### src/rtl/alu_div8b.sv
// Multi-cycle unsigned restoring divider: one quotient bit per clock,
// start/busy/done handshake, results held until the next accepted start.
module alu_div8b #(
    parameter int DATASIZE = 8
) (
    input  logic                iCLK,
    input  logic                iRST,
    input  logic                iStart,
    input  logic [DATASIZE-1:0] iDvd,
    input  logic [DATASIZE-1:0] iDvs,
    output logic [DATASIZE-1:0] oQuo,
    output logic [DATASIZE-1:0] oRem,
    output logic                oBusy,
    output logic                oDone,
    output logic                oDivZ
);

    localparam int CW = $clog2(DATASIZE + 1);
    localparam logic [CW-1:0] LAST = CW'(DATASIZE - 1);

    typedef enum logic [1:0] {IDLE, CALC, DONE} state_t;

    state_t                state_q, state_d;
    logic [CW-1:0]         cnt_q, cnt_d;
    logic [DATASIZE-1:0]   prem_q, prem_d;
    logic [DATASIZE-1:0]   sdvd_q, sdvd_d;
    logic [DATASIZE-1:0]   dvs_q, dvs_d;
    logic [DATASIZE-1:0]   quo_q, quo_d;
    logic [DATASIZE-1:0]   rem_q, rem_d;
    logic                  busy_q, busy_d;
    logic                  done_q, done_d;
    logic                  divz_q, divz_d;

    logic [DATASIZE:0]     shifted;
    logic [DATASIZE+1:0]   diff;
    logic                  borrow;
    logic [DATASIZE-1:0]   iter_rem;
    logic [DATASIZE:0]     iter_dvd;

    // Trial subtraction as A + ~B + 1 one bit wider than the shifted
    // remainder; the extra carry-out bit tells us whether a borrow occurred.
    always_comb begin
        shifted  = {prem_q, sdvd_q[DATASIZE-1]};
        diff     = {1'b0, shifted} + {1'b0, ~{1'b0, dvs_q}} + {{(DATASIZE+1){1'b0}}, 1'b1};
        borrow   = ~diff[DATASIZE+1];
        iter_rem = borrow ? shifted[DATASIZE-1:0] : diff[DATASIZE-1:0];
        iter_dvd = {sdvd_q, ~borrow};
    end

    always_comb begin
        state_d = state_q;
        cnt_d   = cnt_q;
        prem_d  = prem_q;
        sdvd_d  = sdvd_q;
        dvs_d   = dvs_q;
        quo_d   = quo_q;
        rem_d   = rem_q;
        busy_d  = busy_q;
        done_d  = 1'b0;
        divz_d  = divz_q;
        case (state_q)
            IDLE, DONE: begin
                state_d = IDLE;
                if (iStart) begin
                    sdvd_d = iDvd;
                    dvs_d  = iDvs;
                    prem_d = '0;
                    cnt_d  = '0;
                    if (iDvs != '0) begin
                        state_d = CALC;
                        busy_d  = 1'b1;
                        divz_d  = 1'b0;
                    end else begin
                        state_d = DONE;
                        busy_d  = 1'b0;
                        done_d  = 1'b1;
                        divz_d  = 1'b1;
                        quo_d   = '1;
                        rem_d   = iDvd;
                    end
                end
            end
            CALC: begin
                prem_d = iter_rem;
                sdvd_d = iter_dvd[DATASIZE-1:0];
                cnt_d  = cnt_q + CW'(1);
                if (cnt_q == LAST) begin
                    state_d = DONE;
                    quo_d   = iter_dvd[DATASIZE-1:0];
                    rem_d   = iter_rem;
                    busy_d  = 1'b0;
                    done_d  = 1'b1;
                end
            end
            default: state_d = IDLE;
        endcase
    end

    always_ff @(posedge iCLK) begin
        if (iRST) begin
            state_q <= IDLE;
            cnt_q   <= '0;
            prem_q  <= '0;
            sdvd_q  <= '0;
            dvs_q   <= '0;
            quo_q   <= '0;
            rem_q   <= '0;
            busy_q  <= 1'b0;
            done_q  <= 1'b0;
            divz_q  <= 1'b0;
        end else begin
            state_q <= state_d;
            cnt_q   <= cnt_d;
            prem_q  <= prem_d;
            sdvd_q  <= sdvd_d;
            dvs_q   <= dvs_d;
            quo_q   <= quo_d;
            rem_q   <= rem_d;
            busy_q  <= busy_d;
            done_q  <= done_d;
            divz_q  <= divz_d;
        end
    end

    assign oQuo  = quo_q;
    assign oRem  = rem_q;
    assign oBusy = busy_q;
    assign oDone = done_q;
    assign oDivZ = divz_q;

endmodule
### config.mk
export PLATFORM = ihp-sg13g2
export DESIGN_NAME = alu_div8b
export DESIGN_NICKNAME = d
export VERILOG_FILES = /design/src/rtl/alu_div8b.sv
export SDC_FILE = /design/constraint.sdc
export NUM_CORES = 1
export LEC_CHECK = 0
export BUFFER_PORTS_ARGS = -buffer_cell sg13g2_buf_4
export CORE_MARGIN = 17
export CORE_UTILIZATION = 50
export CTS_BUF_LIST = sg13g2_buf_8 sg13g2_buf_16
export CTS_CLUSTER_DIAMETER = 150
export CTS_CLUSTER_SIZE = 6
export DETAILED_ROUTE_END_ITERATION = 8
export PLACE_DENSITY = 0.85
export SYNTH_ARGS = -nofsm -noshare
export SYNTH_HDL_FRONTEND = slang
export SYNTH_SLANG_ARGS = --single-unit
### constraint.sdc
create_clock -name iCLK -period 1.2 [get_ports iCLK]
set_input_delay 0.12 -clock iCLK [delete_from_list [all_inputs] [get_ports iCLK]]
set_output_delay 0.12 -clock iCLK [all_outputs]
set_load 0.1 [all_outputs]
### ihp-sg13g2_excerpts/config.mk
# Some lines of ihp-sg13g2/config.mk
# The design's config.mk overrides what is set with ?=.
export DONT_USE_CELLS += \
sg13g2_lgcp_1 \
sg13g2_sighold \
sg13g2_slgcp_1 \
sg13g2_dfrbp_2
export CORE_MARGIN ?= 17.5
export PLACE_DENSITY ?= 0.65
export MIN_ROUTING_LAYER    ?= Metal2
export MAX_ROUTING_LAYER    ?= Metal5
### ihp-sg13g2_excerpts/tech.lef
# Some lines of ihp-sg13g2/lef/sg13g2_tech.lef
LAYER Metal2
  TYPE ROUTING ;
  DIRECTION VERTICAL ;
  PITCH 0.48 ;
  WIDTH 0.20 ;
END Metal2
LAYER Metal3
  TYPE ROUTING ;
  DIRECTION HORIZONTAL ;
  PITCH 0.42 ;
  WIDTH 0.20 ;
END Metal3
LAYER Metal4
  TYPE ROUTING ;
  DIRECTION VERTICAL ;
  PITCH 0.48 ;
  WIDTH 0.20 ;
END Metal4
LAYER Metal5
  TYPE ROUTING ;
  DIRECTION HORIZONTAL ;
  PITCH 0.42 ;
  WIDTH 0.20 ;
END Metal5
# Some lines of ihp-sg13g2/lef/sg13g2_stdcell.lef
SITE CoreSite
  CLASS CORE ;
  SIZE 0.48 BY 3.78 ;
END CoreSite
### ihp-sg13g2_excerpts/setRC.tcl
# Some lines of ihp-sg13g2/setRC.tcl
# Resistance in kohm and capacitance in pF, per um of wire. Final timing uses extracted values instead.
set_layer_rc -layer Metal2 -resistance 2.53519E-03 -capacitance 1.69121E-04
set_layer_rc -layer Metal3 -resistance 1.54329E-03 -capacitance 1.82832E-04
set_layer_rc -layer Metal4 -resistance 6.31424E-04 -capacitance 1.66454E-04
set_layer_rc -layer Metal5 -resistance 6.84051E-04 -capacitance 8.57431E-05
set_wire_rc -signal -resistance 2.07259E-03 -capacitance 1.73072E-04
set_wire_rc -clock -resistance 2.48603E-03 -capacitance 1.44812E-04
### ihp-sg13g2_excerpts/cells.lib
/* An excerpt, not the whole library; the values are those that the flow read. Cells: for some kinds
   of gate, the type with the most instances after synthesis (run 1). It also covers part of the
   worst setup path after layout (run 1). Delay tables are given for some arcs of that path, cut to
   the rows and columns near its slews and loads. Of an arc's conditions, only those that set its
   delay on the path are kept. The other tables are samples, cut to their first index points. Other
   cells, attributes and tables are omitted. */
/* ihp-sg13g2/lib/sg13g2_stdcell_typ_1p20V_25C.lib */
library (sg13g2_stdcell_typ_1p20V_25C) {
  delay_model : table_lookup;
  capacitive_load_unit (1,pf);
  leakage_power_unit : "1pW";
  time_unit : "1ns";
  voltage_unit : "1V";
  nom_temperature : 25;
  nom_voltage : 1.2;
  operating_conditions (sg13g2_stdcell_typ_1p20V_25C) {
    process : 1;
    temperature : 25;
    voltage : 1.2;
  }
  power_lut_template (POWER_7x7ds1) {
    variable_1 : input_transition_time;
    variable_2 : total_output_net_capacitance;
  }
  lu_table_template (TIMING_DELAY_7x7ds1) {
    variable_1 : input_net_transition;
    variable_2 : total_output_net_capacitance;
  }
  power_lut_template (passive_POWER_7x1ds1) {
    variable_1 : input_transition_time;
  }
  cell (sg13g2_a21o_1) {
    area : 12.7008;
    pin (X) {
      direction : "output";
      function : "((A1*A2)+B1)";
      timing () {
        related_pin : "A2";
        timing_sense : positive_unate;
        timing_type : combinational;
        when : "!B1";
        cell_fall (TIMING_DELAY_7x7ds1) {
          index_1 ("0.0186, 0.0966");
          index_2 ("0.001, 0.0234");
          values ( \
            "0.100553, 0.165033", \
            "0.131804, 0.196942" \
          );
        }
      }
    }
    pin (A1) {
      direction : "input";
      capacitance : 0.00271758;
    }
    pin (A2) {
      direction : "input";
      capacitance : 0.00280734;
    }
    pin (B1) {
      direction : "input";
      capacitance : 0.00263163;
    }
  }
  cell (sg13g2_and3_2) {
    area : 12.7008;
    pin (X) {
      direction : "output";
      function : "(A*B*C)";
      timing () {
        related_pin : "A";
        timing_sense : positive_unate;
        timing_type : combinational;
        cell_fall (TIMING_DELAY_7x7ds1) {
          index_1 ("0.0186, 0.0966, 0.174");
          index_2 ("0.001, 0.0468");
          values ( \
            "0.0731546, 0.138653", \
            "0.112068, 0.178565", \
            "0.138853, 0.207876" \
          );
        }
      }
    }
    pin (A) {
      direction : "input";
      capacitance : 0.00255446;
    }
    pin (B) {
      direction : "input";
      capacitance : 0.00252396;
    }
    pin (C) {
      direction : "input";
      capacitance : 0.00252784;
    }
  }
  cell (sg13g2_dfrbpq_1) {
    area : 48.9888;
    cell_leakage_power : 510.516;
    pin (Q) {
      direction : "output";
      function : "IQ";
    }
    pin (CLK) {
      direction : "input";
      capacitance : 0.00276968;
      internal_power () {
        rise_power (passive_POWER_7x1ds1) {
          index_1 ("0.0186, 0.0966, 0.174");
          values ( \
            "0.0110468, 0.0106605, 0.0106869" \
          );
        }
      }
    }
    pin (D) {
      direction : "input";
      capacitance : 0.00141962;
    }
    pin (RESET_B) {
      direction : "input";
      capacitance : 0.00508666;
    }
    ff (IQ,IQN) {
      clear : "RESET_B'";
      clocked_on : "CLK";
      next_state : "D";
    }
  }
  cell (sg13g2_dfrbpq_2) {
    area : 50.8032;
    pin (Q) {
      direction : "output";
      function : "IQ";
      timing () {
        related_pin : "CLK";
        timing_sense : non_unate;
        timing_type : rising_edge;
        cell_rise (TIMING_DELAY_7x7ds1) {
          index_1 ("0.0186, 0.0966");
          index_2 ("0.001, 0.0468");
          values ( \
            "0.167479, 0.239245", \
            "0.205028, 0.276785" \
          );
        }
      }
    }
    pin (CLK) {
      direction : "input";
      capacitance : 0.00277906;
    }
    pin (D) {
      direction : "input";
      capacitance : 0.00142328;
    }
    pin (RESET_B) {
      direction : "input";
      capacitance : 0.00513072;
    }
    ff (IQ,IQN) {
      clear : "RESET_B'";
      clocked_on : "CLK";
      next_state : "D";
    }
  }
  cell (sg13g2_mux2_1) {
    area : 18.144;
    pin (X) {
      direction : "output";
      function : "(!S*A0)+(S*A1)";
      timing () {
        related_pin : "S";
        timing_sense : negative_unate;
        timing_type : combinational;
        when : "(A0 * !A1)";
        cell_fall (TIMING_DELAY_7x7ds1) {
          index_1 ("0.0186, 0.0966, 0.174");
          index_2 ("0.001, 0.0234");
          values ( \
            "0.138607, 0.204684", \
            "0.171992, 0.237997", \
            "0.193266, 0.259153" \
          );
        }
      }
    }
    pin (A0) {
      direction : "input";
      capacitance : 0.00278055;
    }
    pin (A1) {
      direction : "input";
      capacitance : 0.00288461;
    }
    pin (S) {
      direction : "input";
      capacitance : 0.00505031;
    }
  }
  cell (sg13g2_nand2_1) {
    area : 7.2576;
    cell_leakage_power : 81.2456;
    pin (Y) {
      direction : "output";
      function : "!(A*B)";
    }
    pin (A) {
      direction : "input";
      capacitance : 0.00288593;
    }
    pin (B) {
      direction : "input";
      capacitance : 0.00297812;
    }
  }
  cell (sg13g2_nand3b_1) {
    area : 12.7008;
    pin (Y) {
      direction : "output";
      function : "!(!A_N*B*C)";
      timing () {
        related_pin : "C";
        timing_sense : negative_unate;
        timing_type : combinational;
        cell_fall (TIMING_DELAY_7x7ds1) {
          index_1 ("0.0186, 0.0966");
          index_2 ("0.001, 0.0234, 0.039");
          values ( \
            "0.0602347, 0.196311, 0.289526", \
            "0.0852217, 0.226951, 0.320666" \
          );
        }
      }
    }
    pin (A_N) {
      direction : "input";
      capacitance : 0.00222256;
    }
    pin (B) {
      direction : "input";
      capacitance : 0.00297309;
    }
    pin (C) {
      direction : "input";
      capacitance : 0.00298984;
    }
  }
  cell (sg13g2_nor2_1) {
    area : 7.2576;
    cell_leakage_power : 82.9235;
    pin (Y) {
      direction : "output";
      function : "!(A+B)";
      internal_power () {
        related_pin : "B";
        rise_power (POWER_7x7ds1) {
          index_1 ("0.0186, 0.0966");
          index_2 ("0.001, 0.0234");
          values ( \
            "0.00214703, 0.00254861", \
            "0.00206685, 0.00230515" \
          );
        }
      }
    }
    pin (A) {
      direction : "input";
      capacitance : 0.00304068;
    }
    pin (B) {
      direction : "input";
      capacitance : 0.00291906;
    }
  }
  cell (sg13g2_nor3_2) {
    area : 16.3296;
    pin (Y) {
      direction : "output";
      function : "!(A+B+C)";
      timing () {
        related_pin : "C";
        timing_sense : negative_unate;
        timing_type : combinational;
        cell_rise (TIMING_DELAY_7x7ds1) {
          index_1 ("0.0186, 0.0966");
          index_2 ("0.001, 0.0468");
          values ( \
            "0.0462979, 0.253526", \
            "0.0695274, 0.282839" \
          );
        }
      }
    }
    pin (A) {
      direction : "input";
      capacitance : 0.00575969;
    }
    pin (B) {
      direction : "input";
      capacitance : 0.0057518;
    }
    pin (C) {
      direction : "input";
      capacitance : 0.00557185;
    }
  }
}
# Word-level counts from Yosys, hierarchy flattened
# Cells that the tools add are included.
# word_totals
wordCells,55
register_bits,49
# classes
mux,27
n_reduce_logical,8
bitwise_logic,1
n_addsub,3
n_eq_ne,6
# op_table
operator,n
two-way mux 8 bit,9
one-hot mux 8 bit (2 select lines),4
adder 10 x 1 -> 10 bit (second input constant),1
adder 9 x 9 -> 10 bit,1
NOT 8 -> 9 bit,1
one-hot mux 4 bit (2 select lines),1
nonzero test 8 bit,1
two-way mux 1 bit,6
two-way mux 2 bit,3
inequality test 2 bit (second input constant),3
adder 4 x 1 -> 4 bit (second input constant),1
equality test 4 x 3 -> 1 bit (second input constant),1
two-way mux 4 bit,1
one-hot mux 1 bit (2 select lines),2
one-hot mux 2 bit (2 select lines),1
AND reduction 2 bit,2
AND reduction 4 bit,1
AND reduction 3 bit,1
equality test 2 x 1 -> 1 bit (second input constant),1
equality test 2 bit (second input constant),1
zero test 2 bit,1
nonzero test 2 bit,1
OR reduction 2 bit,1

# Depth between registers and ports, before layout
# Gate-level depths: netlist (run 1).
# logic_depth
depth_word,6
mapped_depth,10
ltp_nobuf,8

# Worst setup path after synthesis (run 1)
# Ideal clock, no wire load.
# synth_path
path_type,flip-flop to flip-flop
start,register dvs_q[1]
end,register rem_q[6] (netlist: oRem[6])
setup_time_ps,138
t_arrival_ps,1178
stages_incl_launch_ff,9
path_buffers,0
path_slack_ps,-116
cell_sequence,dfrbpq_1 nand3b_1 and3_2 nor4_2 nor2_1 a21o_1 nor3_2 mux2_1 a221oi_1
# synth_via
elab_chain_len,6
# synth_rtl
element,line_no,source
from (decl),27,"logic [DATASIZE-1:0] dvs_q, dvs_d;"
from (signal assigned),116,dvs_q <= dvs_d;
NOT 8 -> 9 bit,44,"diff = {1'b0, shifted} + {1'b0, ~{1'b0, dvs_q}} + {{(DATASIZE+1){1'b0}}, 1'b1};"
adder 9 x 9 -> 10 bit,44,
adder 10 x 1 -> 10 bit,44,
two-way mux 8 bit,46,iter_rem = borrow ? shifted[DATASIZE-1:0] : diff[DATASIZE-1:0];
two-way mux 8 bit,87,if (cnt_q == LAST) begin
one-hot mux 8 bit (2 select lines),61,case (state_q)
to (signal assigned),118,rem_q <= rem_d;
to (decl),29,"logic [DATASIZE-1:0] rem_q, rem_d;"
# No other way between the ends. The select of a mux whose other input is x is not followed.
# A chain may end at the register's enable or synchronous reset.

# Worst setup path after layout (run 1)
# Ends and elaborated chain as after synthesis.

# Use of the excerpt's cells after synthesis (run 1)
# synth_cell_usage
lib_cell,n,area_um2
dfrbpq_1,49,2400.5
nor2_1,45,326.6
nand2_1,33,239.5
mux2_1,9,163.3
nand3b_1,6,76.2
a21o_1,5,63.5
nor3_2,4,65.3
and3_2,1,12.7
types not in the excerpt (27),171,1694.6
all cells,323,5042.2

# Cell delays on the worst setup path of the routed design (run 1)
# Loads are pin plus wire capacitance. Wire resistance can move a delay away from a plain table lookup.
# layout_launch
path_type,flip-flop to flip-flop
launch_clk_at_ns,0.1718
# layout_arcs
lib_cell,pins,edge_in_out,wire_delay_in_ns,input_transition_ns,load_cap_pF,arc_delay_ns
dfrbpq_2,CLK->Q,rise->rise,0.0000,0.0295,0.0136,0.1923
nand3b_1,C->Y,rise->fall,0.0002,0.0410,0.0100,0.1225
and3_2,A->X,fall->fall,0.0001,0.1062,0.0165,0.1379
nor4_2,B->Y,fall->rise,0.0003,0.0415,0.0142,0.1928
nor2_2,A->Y,rise->fall,0.0002,0.1743,0.0092,0.0839
a21o_1,A2->X,fall->fall,0.0001,0.0529,0.0072,0.1321
nor3_2,C->Y,fall->rise,0.0001,0.0385,0.0067,0.0782
mux2_1,S->X,rise->fall,0.0001,0.0794,0.0083,0.1861
a221oi_1,B1->Y,fall->rise,0.0001,0.0490,0.0042,0.1346
# layout_capture
t_arrival_ns,1.4333
required_ns,1.2286
path_slack_ns,-0.2048

==> results of run 1 <==
sequential cells by signal (all words and copies together), names as in the netlist, 2 cells and up:
name and flops:
dvs_q 8, oQuo 8, oRem 8, prem_q 8, sdvd_q 8, cnt_q 4
state_q 2
where the power goes:
group / internal, mW / switching [mW]
Sequential: 2.30 / 0.0304
Clock: 0.570 / 0.423
Combinational: 0.284 / 0.327
metal layers:
metal,vias to the layer above,part of all wire,global-route usage
Metal5,-,0,0
Metal4,0,0.035,0.001047
Metal3,67,0.38,0.1120
Metal2,1191,0.58,0.2298
Metal1,1441,-,-
repair_timing:
action,CTS,global route
endpoints found under the setup margin,16,25
setup buffers,8,5
pin swaps,27,12
resized for setup,13,16
hold buffers,0,0
how the worst max path moves through the flow:
stage / startpoint / end / slack [ns]
2_1_floorplan: dvs_q[3]$_SDFFE_PP0P_ / prem_q[4]$_SDFFE_PP0P_ / -0.07
3_3_place_gp: dvs_q[2]$_SDFFE_PP0P_ / prem_q[7]$_SDFFE_PP0P_ / -0.13
5_1_grt: dvs_q[0]$_SDFFE_PP0P_ / oRem[6]$_SDFFE_PP0P_ / -0.30
3_5_place_dp: dvs_q[2]$_SDFFE_PP0P_ / prem_q[7]$_SDFFE_PP0P_ / -0.17
6_report: dvs_q[1]$_SDFFE_PP0P_ / oRem[6]$_SDFFE_PP0P_ / -0.20
4_1_cts: dvs_q[0]$_SDFFE_PP0P_ / oRem[6]$_SDFFE_PP0P_ / -0.14
cell usage in the layout, fill, tap and decap left out, types with 2 or more instances in the layout:
master    Yosys  layout
a221oi_1      7       7
nor2b_2       2       7
buf_8         1      12
nand3_1       4       4
buf_4         1      40
nor4_2        2       3
nand2_1      33      29
and3_1        2       2
or3_1         3       3
dfrbpq_2      0      11
or2_1         2       2
xnor2_1       7       7
nor3_2        4       7
nand3b_1      6       6
a21oi_1      25      23
nor3_1       20      17
nor2_2        0       6
xor2_1        3       3
nand2_2       0       4
o21ai_1      19      19
buf_1        12      74
nor2_1       45      39
a21o_1        5       5
and2_1        7       7
nand4_1       2       2
nor4_1        5       4
mux2_1        9       9
inv_1         8      15
buf_2         4      11
or2_2         2       2
a21oi_2       1       3
nor2b_1      17      12
dfrbpq_1     49      38
nand2b_1     12      12
tiehi         1      49
cell families after synthesis:
kind of cell | after synthesis | share of synthesized area
other | 1 | 0.001439
buffers and inverters | 26 | 0.04066
and+or+nand+nor | 171 | 0.3059
AOI/OAI and AO/OA | 57 | 0.1148
muxes | 9 | 0.03239
DFF | 49 | 0.4761
xor gates and xnor gates | 10 | 0.02879
area by class of cell:
class                           count  share of cell area
Inverter                            8            0.006324
Multi-Input combinational cell    247              0.3671
Timing Repair Buffer              128              0.1871
Clock buffer                        9             0.03083
Clock inverter                      7            0.005534
Sequential cell                    49              0.3515
Tie cell                           49             0.05165
critical path: cells and delay by family (launching register included):
family	cells	cell delay, ns
AOI/OAI and AO/OA	2	0.26
and+or+nand+nor	5	0.61
DFF	1	0.19
muxes	1	0.19
through the flow:
stage / setup TNS [ns] / instance area (µm²) / hold slack (ns) / setup slack [ns]
after global routing: -4.272 / 6886 / 0.09479 / -0.3034
after detailed placement: -1.934 / 6428 / 0.2851 / -0.1666
after CTS: -1.683 / 6786 / 0.09410 / -0.1395
final: -2.436 / 6886 / 0.1090 / -0.2047
after floorplan: -0.2697 / 5414 / 0.2258 / -0.06996
after global placement: -1.150 / 6428 / 0.2840 / -0.1347
==> results.toml, run 1 <==
[run_status]
status = "finished, violations left"
violations = "negative setup slack"

[sta]
drv_fanout = 0
setup_ws_ns = -0.2047
hold_violations = 0
slew_headroom = 0.8615
rsz0062_at_grt = "yes"
worst_slew_pin_slew_ns = 0.3473
finalWorstPathRequiredPeriod_ns = 1.405
period_share = 1.171
skew_ns = 0.003125
fmax_ghz = 0.7119
drv_slew = 0
setup_viol = 17

[min_path]
min_to = "prem_q[0]$_SDFFE_PP0P_"
holdCritStartpoint = "iRST"
hold_depth = 2
hold_path_class = "in -> reg"

[synth]
synthMostInstantiatedCell = "dfrbpq_1"
avgSynthCellArea_um2 = 15.61
syn_inst = 323
synth_top_flop_cell = "dfrbpq_1"
ys_ff_latch = 49
syn_area_um2 = 5042
yosysSeqAreaShare = 0.4761
post-synth-top-area-cell = "dfrbpq_1"
synth_cell_type_count = 35
synth_common_cells = "49 x dfrbpq_1, 45 x nor2_1, 33 x nand2_1, 25 x a21oi_1, 20 x nor3_1"
synth_top_area_share = 0.4761
synth_warnings = 1
synth_area_leaders = "dfrbpq_1 48%, nor2_1 6.5%, nand2_1 4.7%"

[floorplanning]
boundaryPins = 38
die_area_um2 = 18070
coreArea_um2 = 9812
die_h_um = 134.4
tap_cells = 0
num_rows = 26
die_width_um = 134.4
initial_core_util = 0.5139

[routing]
drt_iter0_markers = 223
drc = 0
wl_per_cell_um = 20.78
drtPass1Iterations = 4
ant_nets = 0
wl_metal2_mm = 6.014
wl_metal4_um = 361
wl_mm = 10.33
wl_metal3_mm = 3.952
num_vias = 2699
via_per_inst = 5.431

[critical_path]
crit_path_max_fanout = 3
critPathSlowestCell = "dfrbpq_2"
r2r_slack_ns = -0.20
rr_endpoint = "oRem[6]$_SDFFE_PP0P_"
crit_path_end_kind = "register"
crit_type = "reg -> reg"
cp.required_ns = 1.23
arrival_ns = 1.43
r2r-start = "dvs_q[1]$_SDFFE_PP0P_"
cp-start-kind = "register"
crit_path_cell_trace = "nand3b_1 -> and3_2 -> nor4_2 -> nor2_2 -> a21o_1 -> nor3_2 -> mux2_1 -> a221oi_1"
max_stage_delay_ns = 0.19
reg2reg_depth = 8

[clock_network]
clkSinkCount = 49
clk_pin_slew_worst_paths_ns = 0.03
root_buffer = "buf_8"
cts_made_buffers = 9
clock_path_buffers = 2
cts_tree = "built"
htree_levels = 3
clk_latency_ns = 0.17

[run]
max-cap-violations = 0

[placement]
gp_congestion = 0.4681
hpwl_mm = 8.063
placedCellCount = 470
portBuffers = 37

[global_route]
grt_pass1_vias = 2753
grt_max_degree = 9
antenna_found_initial = 0
grt-ovfl-total = 0
grt_pass1_wl_mm = 16.77
track_usage = 0.08209

[power_and_ir_drop]
powerDensity_nw_per_um2 = 571.2
power_mw = 3.933
vdd.ir_drop.worst_uv = 7331
power_leakage_nw = 221.4

[cells_and_area]
fill_cells = 495
n_antenna_cell = 0
area.growth.synth_to_final_pct = 36.56
multi_input_area_um2 = 2527
final-seq-area_um2 = 2420
finalNonFillerCells = 497
drive_gt1_frac = 0.2193
nets = 511
finish.utilization = 0.7017
Note: power is estimated with default switching activity, not from simulation.
==> inputs of run 2 (changes only) <==
ABC_AREA = 1   (was default)
==> run 2 against run 1 <==
Synthesized cell count is 7.1% lower; first-iteration DRC count is 21% lower; combinational power is 3.8% lower; the run still ends with negative setup slack unresolved.
==> results.toml, run 2 <==
[power_and_ir_drop]
power_mw = 3.920
p_int_mw = 3.139
clock_power_share = 0.251
comb_power_share = 0.150
powerDensity_nw_per_um2 = 621.2
switching_share = 0.1993
switchingPower_uw = 781.3
pwr-share-seq = 0.599
power_leakage_nw = 187.9
vdd.ir_drop.worst_uv = 5830

[critical_path]
max_stage_delay_ns = 0.19
reg2reg_depth = 18
crit_path_cell_trace = "inv_4 -> nor2_2 -> o21ai_1 -> nand2_1 -> nand2_2 -> nand2_2 -> nand2_2 -> nand2_2 -> nand2_2 -> nand2_2 -> nand3_1 -> nand3_1 -> nand2_2 -> nand2_2 -> buf_1 -> o21ai_1 -> nor2b_1 -> nor2_1"
crit_path_max_fanout = 8
critPathBufInv = 2
critical_path.most_common_cell = "nand2_2"
cp.required_ns = 1.25
crit_type = "reg -> reg"
crit_path_end_kind = "register"
rr_endpoint = "prem_q[5]$_SDFFE_PP0P_"
critPathSlowestCell = "dfrbpq_2"
cp-start-kind = "register"
r2r-start = "dvs_q[1]$_SDFFE_PP0P_"
arrival_ns = 1.64
critical_path.top_delay_family = "simple AND/OR/NAND/NOR gates"
r2r_slack_ns = -0.39

[placement]
place_area_um2 = 5821
hpwl_mm = 7.563
portBuffers = 37
gp_congestion = 0.4723
placedCellCount = 435

[floorplanning]
boundaryPins = 38
die_area_um2 = 16840
initial_core_util = 0.5320
coreArea_um2 = 8622
num_rows = 24
die_h_um = 129.8
die_width_um = 129.8
tap_cells = 0

[clock_network]
clkSinkCount = 49
cts_tree = "built"
root_buffer = "buf_8"
clock_path_buffers = 2
htree_levels = 3
clk_latency_ns = 0.17
clk_pin_slew_worst_paths_ns = 0.03
cts_made_buffers = 9

[synth]
avgSynthCellArea_um2 = 15.29
syn_inst = 300
ys_ff_latch = 49
synth_top_flop_cell = "dfrbpq_1"
synth_area_leaders = "dfrbpq_1 52%, o21ai_1 11%, a21oi_1 6.3%"
yosysSeqAreaShare = 0.5233
synth_top_area_share = 0.5233
synthMostInstantiatedCell = "o21ai_1"
post-synth-top-area-cell = "dfrbpq_1"
synth_warnings = 1
syn_area_um2 = 4587
synth_cell_type_count = 21
synth_common_cells = "55 x o21ai_1, 49 x dfrbpq_1, 39 x nand2_1, 34 x nor2_1, 32 x a21oi_1"

[sta]
rsz0062_at_grt = "yes"
worst_slew_pin_slew_ns = 0.1811
whs_ns = 0.09926
skew_ns = 0.004241
slew_headroom = 0.9278
hold_violations = 0
setup_viol = 18
fmax_ghz = 0.6307
setup_tns_ns = -5.922
period_share = 1.321
finalWorstPathRequiredPeriod_ns = 1.586
drv_fanout = 0
setup_ws_ns = -0.3856
drv_slew = 0

[run_status]
status = "finished, violations left"
violations = "negative setup slack"

[min_path]
hold_depth = 2
min_to = "sdvd_q[6]$_SDFFE_PP0P_"
hold_path_class = "in -> reg"
holdCritStartpoint = "iRST"

[global_route]
antenna_found_initial = 0
grt-ovfl-total = 0
grt_max_degree = 9
grt_busiest_layer = "Metal2"
grt_pass1_vias = 2496
grt_pass1_wl_mm = 15.64
grt.metal2_usage = 0.2263
use_metal3 = 0.1139
track_usage = 0.08229
use_metal4 = 0.004130

[routing]
drc = 0
ant_nets = 0
drt_iter0_markers = 177
num_vias = 2535
via_per_inst = 5.405
drtPass1Iterations = 4
wl_per_cell_um = 21.10
wl_mm = 9.897

[cells_and_area]
drive_gt1_frac = 0.1855
area.growth.synth_to_final_pct = 37.58
nets = 483
layout_common_cells = "71 x buf_1, 55 x o21ai_1, 49 x tiehi, 45 x dfrbpq_1, 40 x buf_4"
layout_commonest_cell = "buf_1"
design_area_um2 = 6310
n_antenna_cell = 0
finalNonFillerCells = 469

[run]
max-cap-violations = 0
run 2: cell types whose count changed after synthesis, moves of 8 or more:
cell and change:
o21ai_1 +36, nor3_1 -13, inv_1 +11, nor2_1 -11
mux2_1 -9, nand2_2 +8
run 2: worst max path at each step:
stage | start | endpoint | slack [ns] | depth (start not counted)
floorplan | dvs_q[0]$_SDFFE_PP0P_ | prem_q[7]$_SDFFE_PP0P_ | -0.17 | 18
global placement | dvs_q[1]$_SDFFE_PP0P_ | oRem[2]$_SDFFE_PP0P_ | -0.24 | 17
detailed placement | dvs_q[1]$_SDFFE_PP0P_ | oRem[3]$_SDFFE_PP0P_ | -0.32 | 18
CTS | dvs_q[0]$_SDFFE_PP0P_ | oRem[3]$_SDFFE_PP0P_ | -0.31 | 18
global route | dvs_q[0]$_SDFFE_PP0P_ | oRem[1]$_SDFFE_PP0P_ | -0.54 | 17
finish | dvs_q[1]$_SDFFE_PP0P_ | prem_q[5]$_SDFFE_PP0P_ | -0.39 | 18
run 2: layer usage:
metal,wire length [µm],vias up
Metal5,0,-
Metal4,840,0
Metal3,3832,138
Metal2,5223,1087
Metal1,-,1310
run 2: worst register-to-register path: stages (launching register included):
cell	delay [ns]
dfrbpq_2	0.19
inv_4	0.04
nor2_2	0.03
o21ai_1	0.11
nand2_1	0.09
nand2_2	0.05
nand2_2	0.05
nand2_2	0.04
nand2_2	0.05
nand2_2	0.05
nand2_2	0.05
nand3_1	0.05
nand3_1	0.11
nand2_2	0.08
nand2_2	0.13
buf_1	0.10
o21ai_1	0.12
nor2b_1	0.06
nor2_1	0.06
run 2: final cells by class:
type	count	area [µm²]
inverter	22	136.1
multi-input combinational	214	1934
clock inverter	7	38.10
timing repair buffer	119	1227
clock buffer	9	212.3
fill	391	2312
tie	49	355.6
sequential	49	2408
run 2: logic make-up (layout without fill, tap and decap cells):
family | after synthesis | in the layout | share of synthesized area
flip-flops | 49 | 49 | 0.5233
AND/OR/NAND/NOR | 115 | 115 | 0.2033
XOR/XNOR | 11 | 11 | 0.03481
buffers and inverters | 36 | 157 | 0.06210
AO/OA/AOI/OAI | 88 | 88 | 0.1748
other | 1 | 49 | 0.001582
run 2: power groups by stage:
stage | clock network [mW] | registers [mW] | logic [mW]
after floorplan | 0 | 2.38 | 0.284
after global placement | 0 | 2.36 | 0.466
after detailed placement | 0 | 2.36 | 0.480
after CTS | 1.01 | 2.34 | 0.537
after global routing | 1.06 | 2.35 | 0.653
final | 0.985 | 2.35 | 0.588
run 2: what timing repair did:
action                     in CTS  in global routing
hold endpoints to repair        0                  0
resized for setup               5                 19
setup endpoints to repair      18                 32
cloned                          0                  0
pin swaps                       8                  9
setup buffers                  15                  8
hold buffers                    0                  0
run 2: stage by stage:
stage | setup slack [ns] | util
floorplan | -0.1696 | -
global placement | -0.2367 | 0.6751
detailed placement | -0.3210 | 0.6751
CTS | -0.3144 | 0.7178
global route | -0.5436 | 0.7319
finish | -0.3856 | 0.7319
==> inputs of run 3 (changes only) <==
CTS_CLUSTER_SIZE = default   (was 6)
RECOVER_POWER = 100   (was default)
SETUP_SLACK_MARGIN = 0.1   (was default)
==> run 3 against run 2 <==
The run still ends with negative setup slack unresolved; worst hold slack lost 0.0057 ns; via count is 2.2% higher; largest power group unchanged; sequential cell count unchanged; fmax up 0.18%; first-iteration DRC count is 18% higher; utilization is 0.80 points lower; critical endpoint unchanged; sequential power hardly changed; power grew 0.29%; critical path depth unchanged; clock skew rose by 0.0021 ns; register-to-register slack about the same; highest routed layer is now Metal5.
==> results.toml, run 3 (synthesized netlist as in run 2, its figures left out) <==
[sta]
finalWorstPathRequiredPeriod_ns = 1.583
fmax_ghz = 0.6319
rsz0062_at_grt = "yes"
setup_viol = 18
slew_headroom = 0.8243
drv_slew = 0
whs_ns = 0.09359
setup_tns_ns = -5.952
hold_violations = 0
skew_ns = 0.006354
drv_fanout = 0
worst_slew_pin_slew_ns = 0.4405
period_share = 1.319
setup_ws_ns = -0.3826

[routing]
num_vias = 2590
drtPass1Iterations = 5
ant_nets = 0
via_per_inst = 5.407
drt_iter0_markers = 209
wl_per_cell_um = 21.10
drc = 0
wl_mm = 10.11

[power_and_ir_drop]
p_int_mw = 3.132
clock_power_share = 0.253
power_leakage_nw = 186.2
powerDensity_nw_per_um2 = 629.9
switchingPower_uw = 799.1
comb_power_share = 0.150
pwr-share-seq = 0.597
vdd.ir_drop.worst_uv = 7067
switching_share = 0.2033
power_mw = 3.932

[placement]
gp_congestion = 0.4723
portBuffers = 37
hpwl_mm = 7.563
place_area_um2 = 5821

[critical_path]
arrival_ns = 1.64
cp-start-kind = "register"
crit_path_max_fanout = 8
cp.required_ns = 1.25
crit_path_end_kind = "register"
crit_type = "reg -> reg"
reg2reg_depth = 18

[cells_and_area]
design_area_um2 = 6242
finish.utilization = 0.7239
drive_gt1_frac = 0.1503
layout_common_cells = "100 x buf_1, 55 x o21ai_1, 49 x tiehi, 45 x dfrbpq_1, 32 x nand2_1"
nets = 493
layout_commonest_cell = "buf_1"
area.growth.synth_to_final_pct = 36.08
n_antenna_cell = 0

[clock_network]
clock_path_buffers = 2
clk_pin_slew_worst_paths_ns = 0.03
htree_levels = 3
cts_made_buffers = 9
clkSinkCount = 49
cts_tree = "built"
root_buffer = "buf_8"
hold_buffers = 0
clk_latency_ns = 0.18

[global_route]
antenna_found_initial = 0
grt-ovfl-total = 0
grt_pass1_wl_mm = 15.70
grt_pass1_vias = 2504
track_usage = 0.08247
grt_max_degree = 9

[run_status]
violations = "negative setup slack"
status = "finished, violations left"

[min_path]
hold_depth = 2
hold_path_class = "in -> reg"

[floorplanning]
coreArea_um2 = 8622
initial_core_util = 0.5320
tap_cells = 0
die_width_um = 129.8
die_area_um2 = 16840
num_rows = 24
die_h_um = 129.8
boundaryPins = 38

[run]
max-cap-violations = 0
[run 3: changes by cell type in the layout (fill, tap and decap cells not counted), moves of 2 or more]
cell    previous run  this run
buf_2              4         7
nor3_2             0         2
buf_4             40        20
buf_1             71       100
nor3_1             7         5
buf_8             13        11
[run 3: metal layers]
| layer | vias to the layer above | global-route usage | wire length, µm |
|---|---|---|---|
| Metal5 | - | 0 | 15 |
| Metal4 | 2 | 0.002203 | 696 |
| Metal2 | 1134 | 0.2282 | 5586 |
| Metal1 | 1333 | - | - |
| Metal3 | 121 | 0.1145 | 3809 |
[run 3: timing repair]
action                                 in CTS  in global routing
pin swaps                                   8                  9
setup endpoints to repair                  30                 33
gates resized for setup                    13                 22
setup buffers                              15                 13
endpoints found under the hold margin       0                  0
cloned                                      0                  0
[run 3: area by class of cell]
cell class,count,area (µm²)
inverter,22,134.3
sequential,49,2408
fill,402,2380
clock buffer,9,212.3
tie,49,355.6
multi-input combinational,214,1967
clock inverter,7,38.10
timing repair buffer,129,1127
[run 3: critical path, cell delays in order (launching register included)]
cell and delay (ns):
dfrbpq_2 0.19, inv_4 0.03, nor2_2 0.03, o21ai_1 0.11
nand2_1 0.09, nand2_2 0.05, nand2_2 0.05, nand2_2 0.04
nand2_2 0.05, nand2_2 0.05, nand2_2 0.05, nand3_1 0.05
nand3_1 0.11, nand2_2 0.08, nand2_2 0.13, buf_1 0.10
o21ai_1 0.12, nor2b_1 0.07, nor2_1 0.06
[run 3: worst paths after layout]
check / from / to / slack (ns)
setup / recovery: dvs_q[1]$_SDFFE_PP0P_ / prem_q[5]$_SDFFE_PP0P_ / -0.38
hold / removal: iRST / sdvd_q[6]$_SDFFE_PP0P_ / 0.09
hold reg to reg: sdvd_q[5]$_SDFFE_PP0P_ / sdvd_q[5]$_SDFFE_PP0P_ / 0.30
setup reg to reg: dvs_q[1]$_SDFFE_PP0P_ / prem_q[5]$_SDFFE_PP0P_ / -0.38
[run 3: power groups by stage]
stage / logic [mW] / clock network, mW / registers, mW
after global routing: 0.652 / 1.07 / 2.35
after global placement: 0.466 / 0 / 2.36
after detailed placement: 0.480 / 0 / 2.36
final: 0.590 / 0.995 / 2.35
after CTS: 0.540 / 1.01 / 2.34
after floorplan: 0.284 / 0 / 2.38
[run 3: stage by stage]
step	instances	setup WS (ns)
2_1_floorplan	348	-0.1696
3_3_place_gp	435	-0.2367
3_5_place_dp	435	-0.3210
4_1_cts	466	-0.3144
5_1_grt	479	-0.5407
6_report	479	-0.3826
